`src/rtl/mdu_seq.sv`:
```
// mdu_seq: iterative MULTU/DIVU sequencer for the pipelined MIPS core.
// It uses the shared external 32-bit ALU for one add or subtract step per
// cycle, runs 32 iterations, and then commits a 64-bit result to HI/LO.
// Build option: define MDU_DIV_EN to include the restoring-divide path.
// When MDU_DIV_EN is undefined, a start request with op=1 is dropped.
//
// state  | meaning
// -------+-----------------------------------------------------------
// S_IDLE | no operation in flight; accepts start
// S_RUN  | 32 iterations, one ALU step per cycle
// S_DONE | HI/LO just written (done pulse); accepts back-to-back start
module mdu_seq (
    input  logic        clk,
    input  logic        reset,
    input  logic        start,
    input  logic        op,
    input  logic [31:0] src_a,
    input  logic [31:0] src_b,
    output logic [31:0] alu_a,
    output logic [31:0] alu_b,
    output logic [2:0]  alu_cont,
    input  logic [31:0] alu_result,
    output logic        busy,
    output logic        done,
    output logic [31:0] hi,
    output logic [31:0] lo
);

    localparam logic [2:0] ALU_ADD = 3'b010;
`ifdef MDU_DIV_EN
    localparam logic [2:0] ALU_SUB = 3'b110;
`endif

    typedef enum logic [1:0] {
        S_IDLE = 2'd0,
        S_RUN  = 2'd1,
        S_DONE = 2'd2
    } state_t;

    state_t      state;
    state_t      state_next;

    logic [4:0]  iter_cnt;
    logic        last_iter;
    logic        start_ok;
    logic        accept;

    // Working registers: work_hi/work_lo hold P_hi/P_lo (multiply) or
    // R/Q (divide); work_m holds the multiplicand or the divisor.
    logic [31:0] work_hi;
    logic [31:0] work_lo;
    logic [31:0] work_m;
    logic [31:0] work_hi_next;
    logic [31:0] work_lo_next;
    logic        carry;

`ifdef MDU_DIV_EN
    logic        op_div;
    logic [31:0] rem_shift;
    logic        out_bit;
    logic        div_take;

    assign start_ok  = start;
    assign rem_shift = {work_hi[30:0], work_lo[31]};
    assign out_bit   = work_hi[31];
    // out_bit set means the true 33-bit partial remainder is >= 2^32 > D.
    assign div_take  = out_bit || (rem_shift >= work_m);
`else
    assign start_ok  = start && !op;
`endif

    assign last_iter = (iter_cnt == 5'd31);

    // State register.
    always_ff @(posedge clk) begin
        if (reset) begin
            state <= S_IDLE;
        end else begin
            state <= state_next;
        end
    end

    // Next-state logic and the accept strobe.
    always_comb begin
        state_next = state;
        accept     = 1'b0;
        case (state)
            S_IDLE: begin
                if (start_ok) begin
                    accept     = 1'b1;
                    state_next = S_RUN;
                end
            end
            S_RUN: begin
                if (last_iter) begin
                    state_next = S_DONE;
                end
            end
            S_DONE: begin
                if (start_ok) begin
                    accept     = 1'b1;
                    state_next = S_RUN;
                end else begin
                    state_next = S_IDLE;
                end
            end
            default: begin
                state_next = S_IDLE;
            end
        endcase
    end

    // Registered status flags: busy follows the next state; done marks the commit edge.
    always_ff @(posedge clk) begin
        if (reset) begin
            busy <= 1'b0;
            done <= 1'b0;
        end else begin
            busy <= (state_next == S_RUN);
            done <= (state == S_RUN) && last_iter;
        end
    end

    // ALU operand/control drive; idle values are used whenever not running.
    always_comb begin
        alu_a    = '0;
        alu_b    = '0;
        alu_cont = ALU_ADD;
        if (state == S_RUN) begin
`ifdef MDU_DIV_EN
            if (op_div) begin
                alu_a    = rem_shift;
                alu_b    = work_m;
                alu_cont = ALU_SUB;
            end else begin
                alu_a    = work_hi;
                alu_b    = work_m;
            end
`else
            alu_a = work_hi;
            alu_b = work_m;
`endif
        end
    end

    // Single iteration step computed from the ALU result.
    always_comb begin
        // A wrap on the add shows up as a result smaller than an operand.
        carry = (alu_result < work_hi);
        if (work_lo[0]) begin
            work_hi_next = {carry, alu_result[31:1]};
            work_lo_next = {alu_result[0], work_lo[31:1]};
        end else begin
            work_hi_next = {1'b0, work_hi[31:1]};
            work_lo_next = {work_hi[0], work_lo[31:1]};
        end
`ifdef MDU_DIV_EN
        if (op_div) begin
            if (div_take) begin
                work_hi_next = alu_result;
                work_lo_next = {work_lo[30:0], 1'b1};
            end else begin
                work_hi_next = rem_shift;
                work_lo_next = {work_lo[30:0], 1'b0};
            end
        end
`endif
    end

    // Working registers and iteration counter: load on accept, step while running.
    always_ff @(posedge clk) begin
        if (reset) begin
            work_hi  <= '0;
            work_lo  <= '0;
            work_m   <= '0;
            iter_cnt <= '0;
`ifdef MDU_DIV_EN
            op_div   <= 1'b0;
`endif
        end else if (accept) begin
            work_hi  <= '0;
            iter_cnt <= '0;
`ifdef MDU_DIV_EN
            op_div   <= op;
            work_lo  <= op ? src_a : src_b;
            work_m   <= op ? src_b : src_a;
`else
            work_lo  <= src_b;
            work_m   <= src_a;
`endif
        end else if (state == S_RUN) begin
            work_hi  <= work_hi_next;
            work_lo  <= work_lo_next;
            iter_cnt <= iter_cnt + 5'd1;
        end
    end

    // HI/LO commit on the final iteration; they hold otherwise.
    always_ff @(posedge clk) begin
        if (reset) begin
            hi <= '0;
            lo <= '0;
        end else if ((state == S_RUN) && last_iter) begin
            hi <= work_hi_next;
            lo <= work_lo_next;
        end
    end

endmodule

```
`config.mk`:
```
export PLATFORM = ihp-sg13g2
export DESIGN_NAME = mdu_seq
export DESIGN_NICKNAME = d
export VERILOG_FILES = /design/src/rtl/mdu_seq.sv
export SDC_FILE = /design/constraint.sdc
export NUM_CORES = 1
export LEC_CHECK = 0
export BUFFER_PORTS_ARGS = -buffer_cell sg13g2_buf_2
export CORE_ASPECT_RATIO = 0.75
export CORE_UTILIZATION = 55
export CTS_BUF_LIST = sg13g2_buf_8
export DETAILED_ROUTE_END_ITERATION = 16
export GPL_TIMING_DRIVEN = 0
export PLACE_DENSITY = 0.88
export SLEW_MARGIN = 20
export SYNTH_ARGS = -nofsm -noshare
export SYNTH_HDL_FRONTEND = slang
export SYNTH_SLANG_ARGS = --single-unit
```
`constraint.sdc`:
```
create_clock -name clk -period 1.4 [get_ports clk]
set_input_delay 0.28 -clock clk [delete_from_list [all_inputs] [get_ports clk]]
set_output_delay 0.28 -clock clk [all_outputs]
set_load 0.02 [all_outputs]
```
Yosys cells after proc, flatten, opt, wreduce, memory -nomap -nowiden

Index checks and enable logic that the tools add are counted.

Word-level logic and storage cells: 34
Register bits after elaboration: 169

Equal/unequal tests: 4
Add/subtract/negate cells: 1
Mux-type cells: 12
Magnitude comparators: 1
Reduce and logical (&&, ||, !) cells: 7

Operators by type and width:

| operator                                                               | count |
|---|---|
| 32-bit 2-to-1 mux                                                      | 6 |
| 32-bit < comparator                                                    | 1 |
| 2-bit one-hot mux with 3 select lines                                  | 1 |
| 5-bit by 1-bit adder with 5-bit output (second input constant)         | 1 |
| 5-bit equality test (second input constant)                            | 1 |
| 2-bit by 1-bit equality test with 1-bit output (second input constant) | 2 |
| 2-bit 2-to-1 mux                                                       | 2 |
| 2-bit OR reduction                                                     | 2 |
| 1-bit 2-to-1 mux                                                       | 3 |
| 2-bit equality test (second input constant)                            | 1 |
| 1-bit logical AND                                                      | 2 |
| 2-bit zero test                                                        | 1 |
| 2-bit nonzero test                                                     | 1 |
| 1-bit zero test                                                        | 1 |

Longest topological paths before layout

Gate-level depths: netlist of run 1.

Depth in word-level cells: 5
Depth in mapped cells: 8
Mapped depth without buffers: 7

Worst setup path before layout of run 1

Ideal clock, no wire load.

Path kind: register -> output
From: register state[0]
To: output port alu_a[0]
Stages on the path, launching flop included: 6
Required time: 1.120 ns
Setup slack: 0.177 ns
Arrival time: 0.943 ns
Cell sequence: dfrbpq_1 > nor2b_2 > buf_2 > buf_2 > buf_1 > and2_1

Cells in the longest elaborated chain, start to end: 2

Ends and longest elaborated chain:

| element                                        | line | RTL |
|---|---|---|
| start: declaration                             | 40   | `state_t state;` |
| start signal: assignment                       | 79   | `state <= state_next;` |
| 2-bit by 1-bit equality test with 1-bit output | 129  | `if (state == S_RUN) begin` |
| 32-bit 2-to-1 mux                              | 129  |  |
| end: declaration                               | 19   | `output logic [31:0] alu_a,` |

No other way between the ends.

Worst setup path after layout of run 1

From: register state[0]
To: output port alu_a[19]

The elaborated chain is that of the path after synthesis.

==> summary.md, run 1 <==
| Metric | Value |
|---|---|
| Status | finished with violations |
| Failing checks | fanout limit, setup timing |
| Pwr per Cell Area | 535 mW/mm^2 |
| Crit-path slowest cell | dfrbpq_2 |
| Leakage power | 546 nW |
| Worst slew pin tran | 239 ps |
| Clk buf depth | 3 |
| Setup crit start kind | register |
| Die X-Extent | 229 um |
| Cell count after synthesis | 977 |
| Reg2Reg Launch Point | work_hi[9] |
| Largest net degree at the start of global routing | 17 |
| Die area | 0.0413 sq mm |
| Clock Latency Late Sink | 310 ps |
| Compound-cell area share of the yosys netlist | 10.2% |
| Die height | 180 um |
| Clk slew on worst S/H paths | 30 ps |
| Most frequent CP cell | buf_16 |
| Worst Slack Setup Final | -95.0 ps |
| Sequential fraction of the synthesis area | 52.7% |
| Initial core utilization | 55.8% |
| Slowest Stage Delay on Critical Path | 190 ps |
| Post-layout util | 79.7% |
| Clk_skew | 9.07 ps |
| # DRC | 0 |
| Main combinational cell family by area after synthesis | simple AND/OR/NAND/NOR gates |
| CTS Sinks | 167 |
| Setup TNS | -3120 ps |
| Vias | 8724 |
| Tcrit/Tclk final | 107% |
| Global-route wire length before repair | 63300 um |
| WHS Path Cells | 3 |
| Initial antenna violation count | 0 |
| Max_slew headroom | 90.5% |
| Core region area | 0.0278 sq mm |
| R2R Setup Slk | -60 ps |
| Total CTS buffers | 49 |
| Mux share of post-synthesis cell area | 3.29% |
| # diodes | 0 |
| Max Cap Viol | 0 |
| Port Buffer Count | 228 |
| Worst path top cell family by delay | buffers and inverters |
| Hold/Removal Path Class | in2reg |
| CTS tree | built |
| Peak supply drop | 11.5 mV |
| R2R cell count | 7 |
| Post-synthesis simple-gate area fraction | 27.2% |
| Xor-xnor portion of the synthesized cell area | 1.03% |
| GRT overflow | 0 |
| Max Slew Vio Count | 0 |
| Syn avg cell area | 15.9 sq um |
| Critical path fanouts, max | 8 |
| Detailed Route WL | 43000 um |
| Initial DRC Count | 737 |
| Arr. time, crit path | 1210 ps |
| Filler cells | 1073 |
| Tapcells | 0 |
| Ordered list of cells on the worst path | nor2b_2 -> buf_8 -> buf_16 -> buf_16 -> buf_16 -> buf_16 -> and2_1 -> buf_2 |
| Critical path buffers and inverters | 6 |
| Hold_sp | src_a[4] |
| RSZ-0062 raised after global routing | yes |
| Via-to-Cell Ratio | 5.77 |
| Setup-failing EPs final | 56 |
| #FFs+latches synth | 167 |
| Yosys warns | 1 |
| Setup crit end kind | output port |
| Top Ports | 233 |
| GRT Total Usage | 13.2% |
| Area leader, netlist | dfrbpq_1 |
| RePlAce Congestion | 0.532 |
| CTS root buffer | buf_8 |
| Count leader, synth | dfrbpq_1 |
| Critical path data required time | 1120 ps |
| Final Hold Fails | 0 |
| Largest cells by area after synthesis | dfrbpq_1, nand2_1, nor2_1 |
| Kind of critical path | reg2out |
| ANT nets after route | 0 |
| Vias in the first global route | 8729 |
| Tmin final | 1490 ps |
| Fmax | 669 MHz |
| Final net count | 1608 |
| H-tree depth | 5 |
| Critical path depth | 8 |
| Drt first pass iters | 4 |
| Area grow syn2layout | 42.7% |
| Synthesized area | 0.0155 sq mm |
| Share of layout cells above drive strength 1 | 26.9% |
| Pins over their fanout limit | 1 |
| Synth cell types | 38 |
| Top FF cell, synth | dfrbpq_1 |
| # rows | 38 |
| DP HPWL | 32000 um |
| Synth top area share | 52.7% |
| Routed length per instance | 28.4 um |
| Hold EP | work_m[4] |
| RR Endpoint | work_hi[31] |
| Synth cell count leaders | dfrbpq_1, nand2_1, nor2_1 |
-- sequential cells by signal, summed over array words and instances (netlist names) --
name and count:
work_m 32, state 2, work_hi 32, hi 32, iter_cnt 5, lo 32
work_lo 32
-- cell type report --
| type | count | area [sq um] | area share [%] |
|---|---|---|---|
| sequential | 167 | 8190 | 37.0 |
| multi-input combinational | 718 | 6600 | 29.8 |
| timing repair buffer | 315 | 3800 | 17.2 |
| tie | 170 | 1230 | 5.57 |
| clock buffer | 49 | 1160 | 5.22 |
| buffer | 73 | 1040 | 4.70 |
| inverter | 14 | 81.6 | 0.369 |
| clock inverter | 7 | 38.1 | 0.172 |
-- worst max-delay path by stage --
stage,endpoint,slack (ps),start
2_1_floorplan,alu_a[0],180,state[0]
3_3_place_gp,alu_a[0],-80,state[0]
3_5_place_dp,alu_a[0],-570,state[0]
4_1_cts,alu_a[0],-150,state[0]
5_1_grt,alu_a[16],-160,state[0]
6_report,alu_a[19],-90,state[0]
-- logic make-up (layout without fill, tap and decap cells) --
| group | after synthesis | after routing |
|---|---|---|
| multiplexers | 28 | 28 |
| buffers and inverters | 90 | 458 |
| other | 2 | 170 |
| XOR/XNOR | 11 | 11 |
| AO/OA/AOI/OAI | 162 | 162 |
| AND/OR/NAND/NOR | 517 | 517 |
| flip-flops | 167 | 167 |
-- layer usage --
| layer | track usage, % | routed length (um) | share of wire (%) | vias to the layer above |
|---|---|---|---|---|
| Metal4 | 0.903 | 2530 | 5.9 | 2 |
| Metal3 | 20.5 | 18300 | 43 | 378 |
| Metal2 | 32.5 | 22200 | 52 | 4067 |
| Metal5 | 0 | 9 | 0.021 | - |
| Metal1 | - | - | - | 4277 |
-- per-stage QoR --
step | setup slack, ps | hold WS, ps | instance area, sq um | std cells | power (mW)
after floorplan | 177 | 272 | 16700 | 1145 | 7.28
after global placement | -81.8 | 281 | 18800 | 1373 | 7.54
after detailed placement | -572 | 285 | 19300 | 1440 | 7.61
after CTS | -147 | 131 | 21500 | 1508 | 11.7
after global routing | -155 | 122 | 22100 | 1513 | 12.1
final | -95.0 | 145 | 22100 | 1513 | 11.8
-- repair_timing --
item	in CTS	in global routing
resized for setup	115	85
setup endpoints to repair	166	172
pin swaps	5	11
endpoints found under the hold margin	0	0
setup buffers	14	9
hold buffers	0	0
-- worst register-to-register path: cells and delay by family (launching register included) --
| kind | cells | stage delay (ps) |
|---|---|---|
| AND/OR/NAND/NOR | 4 | 540 |
| AO/OA/AOI/OAI | 3 | 560 |
| flip-flops | 1 | 210 |
-- power breakdown --
group          switching, mW  total (mW)  internal, mW
clock network           1.47        4.05          2.58
registers             0.0819        6.73          6.65
logic                  0.569        1.06         0.486
total                   2.13        11.8          9.71
-- layout by cell type, fill, tap and decap left out, drive strengths merged, types with 7 or more instances in the layout --
master and instances:
nand2 165, a21oi 101, nor2b 20, buf 437, a221oi 9, and2 61, nand3 7, tiehi 168
nand2b 30, inv 21, dfrbpq 167, o21ai 19, nor2 151, mux2 28, nor3 67, a22oi 32
No activity file was read; power rests on OpenSTA's default activity.
==> inputs of run 2 (changes only) <==
==> constraint.sdc (replaced) <==
create_clock -name clk -period 1.4 [get_ports clk]
set_input_delay 0.28 -clock clk [delete_from_list [all_inputs] [get_ports clk]]
set_output_delay 0.28 -clock clk [all_outputs]
set_load 0.005 [all_outputs]
==> run 2 against run 1 <==
The run still ends with fanout limit, setup timing unresolved. Maximum frequency increased by 1.3%. First-iteration DRC count fell by 29%. Clock power about the same. Critical endpoint is now alu_a[5]. Power down 0.71%. Non-clock buffer count decreased by 5. Via count decreased by 3.4%. Sequential share of layout area rose by 1.5 points. Die area did not move.
==> summary.md, run 2 (synthesized netlist as in run 1, its figures left out) <==
| Metric | Value |
|---|---|
| RePlAce Congestion | 0.532 |
| Initial core utilization | 55.8% |
| Switching Share | 17.7% |
| Die area | 0.0413 sq mm |
| Setup crit end kind | output port |
| Arr. time, crit path | 1200 ps |
| Top Ports | 233 |
| Fmax | 677 MHz |
| Sw power | 2.08 mW |
| Setup-failing EPs final | 52 |
| Clk buf depth | 3 |
| Internal power | 9.68 mW |
| Seq. cell area | 0.00819 sq mm |
| Die X-Extent | 229 um |
| Area of the multi-input gates | 0.00651 sq mm |
| Port Buffer Count | 228 |
| Crit path capture | alu_a[5] |
| Core region area | 0.0278 sq mm |
| Status | finished with violations |
| GRT overflow | 0 |
| Metal2 WL | 21200 um |
| Initial antenna violation count | 0 |
| CTS Sinks | 167 |
| Max_slew headroom | 91.1% |
| Max Cap Viol | 0 |
| Detailed Route WL | 40800 um |
| R2R cell count | 7 |
| Clk_skew | 6.87 ps |
| Area grow syn2layout | 37.3% |
| RR Endpoint | work_hi[31] |
| DR WL Metal3 | 17900 um |
| # DRC | 0 |
| Pins over their fanout limit | 1 |
| Combinational Power Share | 8.3% |
| GRT Total Usage | 12.7% |
| Routed length per instance | 27.1 um |
| Tcrit/Tclk final | 105% |
| Vias in the first global route | 8631 |
| Setup TNS | -2650 ps |
| Drt first pass iters | 5 |
| CTS tree | built |
| Failing checks | fanout limit, setup timing |
| Vias | 8430 |
| Critical Path Start | state[0] |
| Worst slew pin tran | 222 ps |
| Pwr Total | 11.8 mW |
| Via-to-Cell Ratio | 5.59 |
| Setup crit start kind | register |
| Clock Latency Late Sink | 310 ps |
| Total CTS buffers | 49 |
| H-tree depth | 5 |
| Hold Buf Count CTS | 0 |
| Clk slew on worst S/H paths | 30 ps |
| Worst Slack Setup Final | -76.1 ps |
| Slowest Stage Delay on Critical Path | 190 ps |
| Peak supply drop | 11.5 mV |
| Most frequent cells in the layout | buf_2, tiehi, nand2_1, dfrbpq_1, nor2_1 |
| Pwr per Cell Area | 552 mW/mm^2 |
| Critical path fanouts, max | 8 |
| Critical path data required time | 1120 ps |
| Dpl ws | -548 ps |
| Max Slew Vio Count | 0 |
| Commonest non-fill, non-tap cell in the layout | buf_2 |
| Largest net degree at the start of global routing | 17 |
| R2R Setup Slk | 10 ps |
| Part of the power in registers | 57.3% |
| Reg2Reg Launch Point | work_hi[9] |
| Kind of critical path | reg2out |
| Most frequent CP cell | buf_16 |
| Initial DRC Count | 526 |
| Crit-path slowest cell | dfrbpq_2 |
| ANT nets after route | 0 |
| Hold_sp | src_a[4] |
| Die height | 180 um |
| Tapcells | 0 |
| Post-layout util | 76.7% |
| RSZ-0062 raised after global routing | yes |
| CTS root buffer | buf_8 |
| Ordered list of cells on the worst path | nor2b_2 -> buf_8 -> buf_16 -> buf_16 -> buf_16 -> buf_16 -> and2_1 -> buf_2 |
| Filler cells | 1154 |
| Leakage power | 565 nW |
| Final net count | 1603 |
| Final Hold Fails | 0 |
| Clk pwr share | 34.4% |
| # diodes | 0 |
| DP HPWL | 32000 um |
| # rows | 38 |
| Hold/Removal Path Class | in2reg |
| Wire length on Metal4 | 1740 um |
| Share of layout cells above drive strength 1 | 24.9% |
| Global-route wire length before repair | 61300 um |
| Tmin final | 1480 ps |
run 2: changes by cell type in the layout (fill, tap and decap cells not counted), moves of 2 or more:
cell / before / now
a21oi_1: 96 / 101
buf_4: 5 / 9
a21oi_2: 5 / 0
nor2_2: 16 / 3
nand2_1: 162 / 164
and2_2: 7 / 1
and2_1: 54 / 60
nor2_1: 135 / 148
buf_16: 17 / 13
nand2_2: 3 / 1
buf_2: 228 / 262
buf_8: 106 / 66
run 2: metal layers:
metal	vias to the layer above	global-route usage, %	share of wire (%)
Metal5	-	0	0.0024
Metal4	2	0.436	4.3
Metal3	297	20.5	44
Metal2	3850	31.0	52
Metal1	4281	-	-
run 2: layout make-up:
cell class	instances	area share, %
repair buffers	309	14.8
clock buffers	49	5.43
flip-flops and latches	167	38.4
clock inverters	7	0.179
inverters	14	0.383
plain buffers	74	4.46
tie cells	170	5.79
multi-input cells	718	30.6
run 2: power by group through the flow:
stage                     Clock, mW  Sequential (mW)  Combinational [mW]
after floorplan                   0             6.76               0.503
after global placement            0             6.78               0.743
after detailed placement          0             6.78               0.814
after CTS                      4.03             6.73               0.926
after global routing           4.24             6.74                1.06
final                          4.05             6.73               0.976
run 2: critical path: cells and delay by family, from the launching register on:
kind | cells | cell delay [ps]
DFF | 1 | 190
and+or+nand+nor | 2 | 230
buffers and inverters | 6 | 480
run 2: through the flow:
stage,instances,cell area [sq um],hold WS (ps)
after global routing,1508,21300,124
after floorplan,1145,16700,272
final,1508,21300,149
after CTS,1505,21100,131
after detailed placement,1440,19300,285
after global placement,1373,18800,281
run 2: what timing repair did:
action | in CTS | in global routing
gates resized for setup | 84 | 29
setup buffers | 11 | 6
gates cloned | 0 | 0
endpoints found under the setup margin | 166 | 170
pin swaps | 2 | 3
run 2: worst min path at each step:
| stage | endpoint | slack, ps | cells after the start |
|---|---|---|---|
| global route | work_m[4] | 120 | 3 |
| detailed placement | lo[1] | 290 | 2 |
| floorplan | work_m[31] | 270 | 2 |
| CTS | work_m[7] | 130 | 3 |
| finish | work_m[4] | 150 | 3 |
| global placement | lo[2] | 280 | 2 |
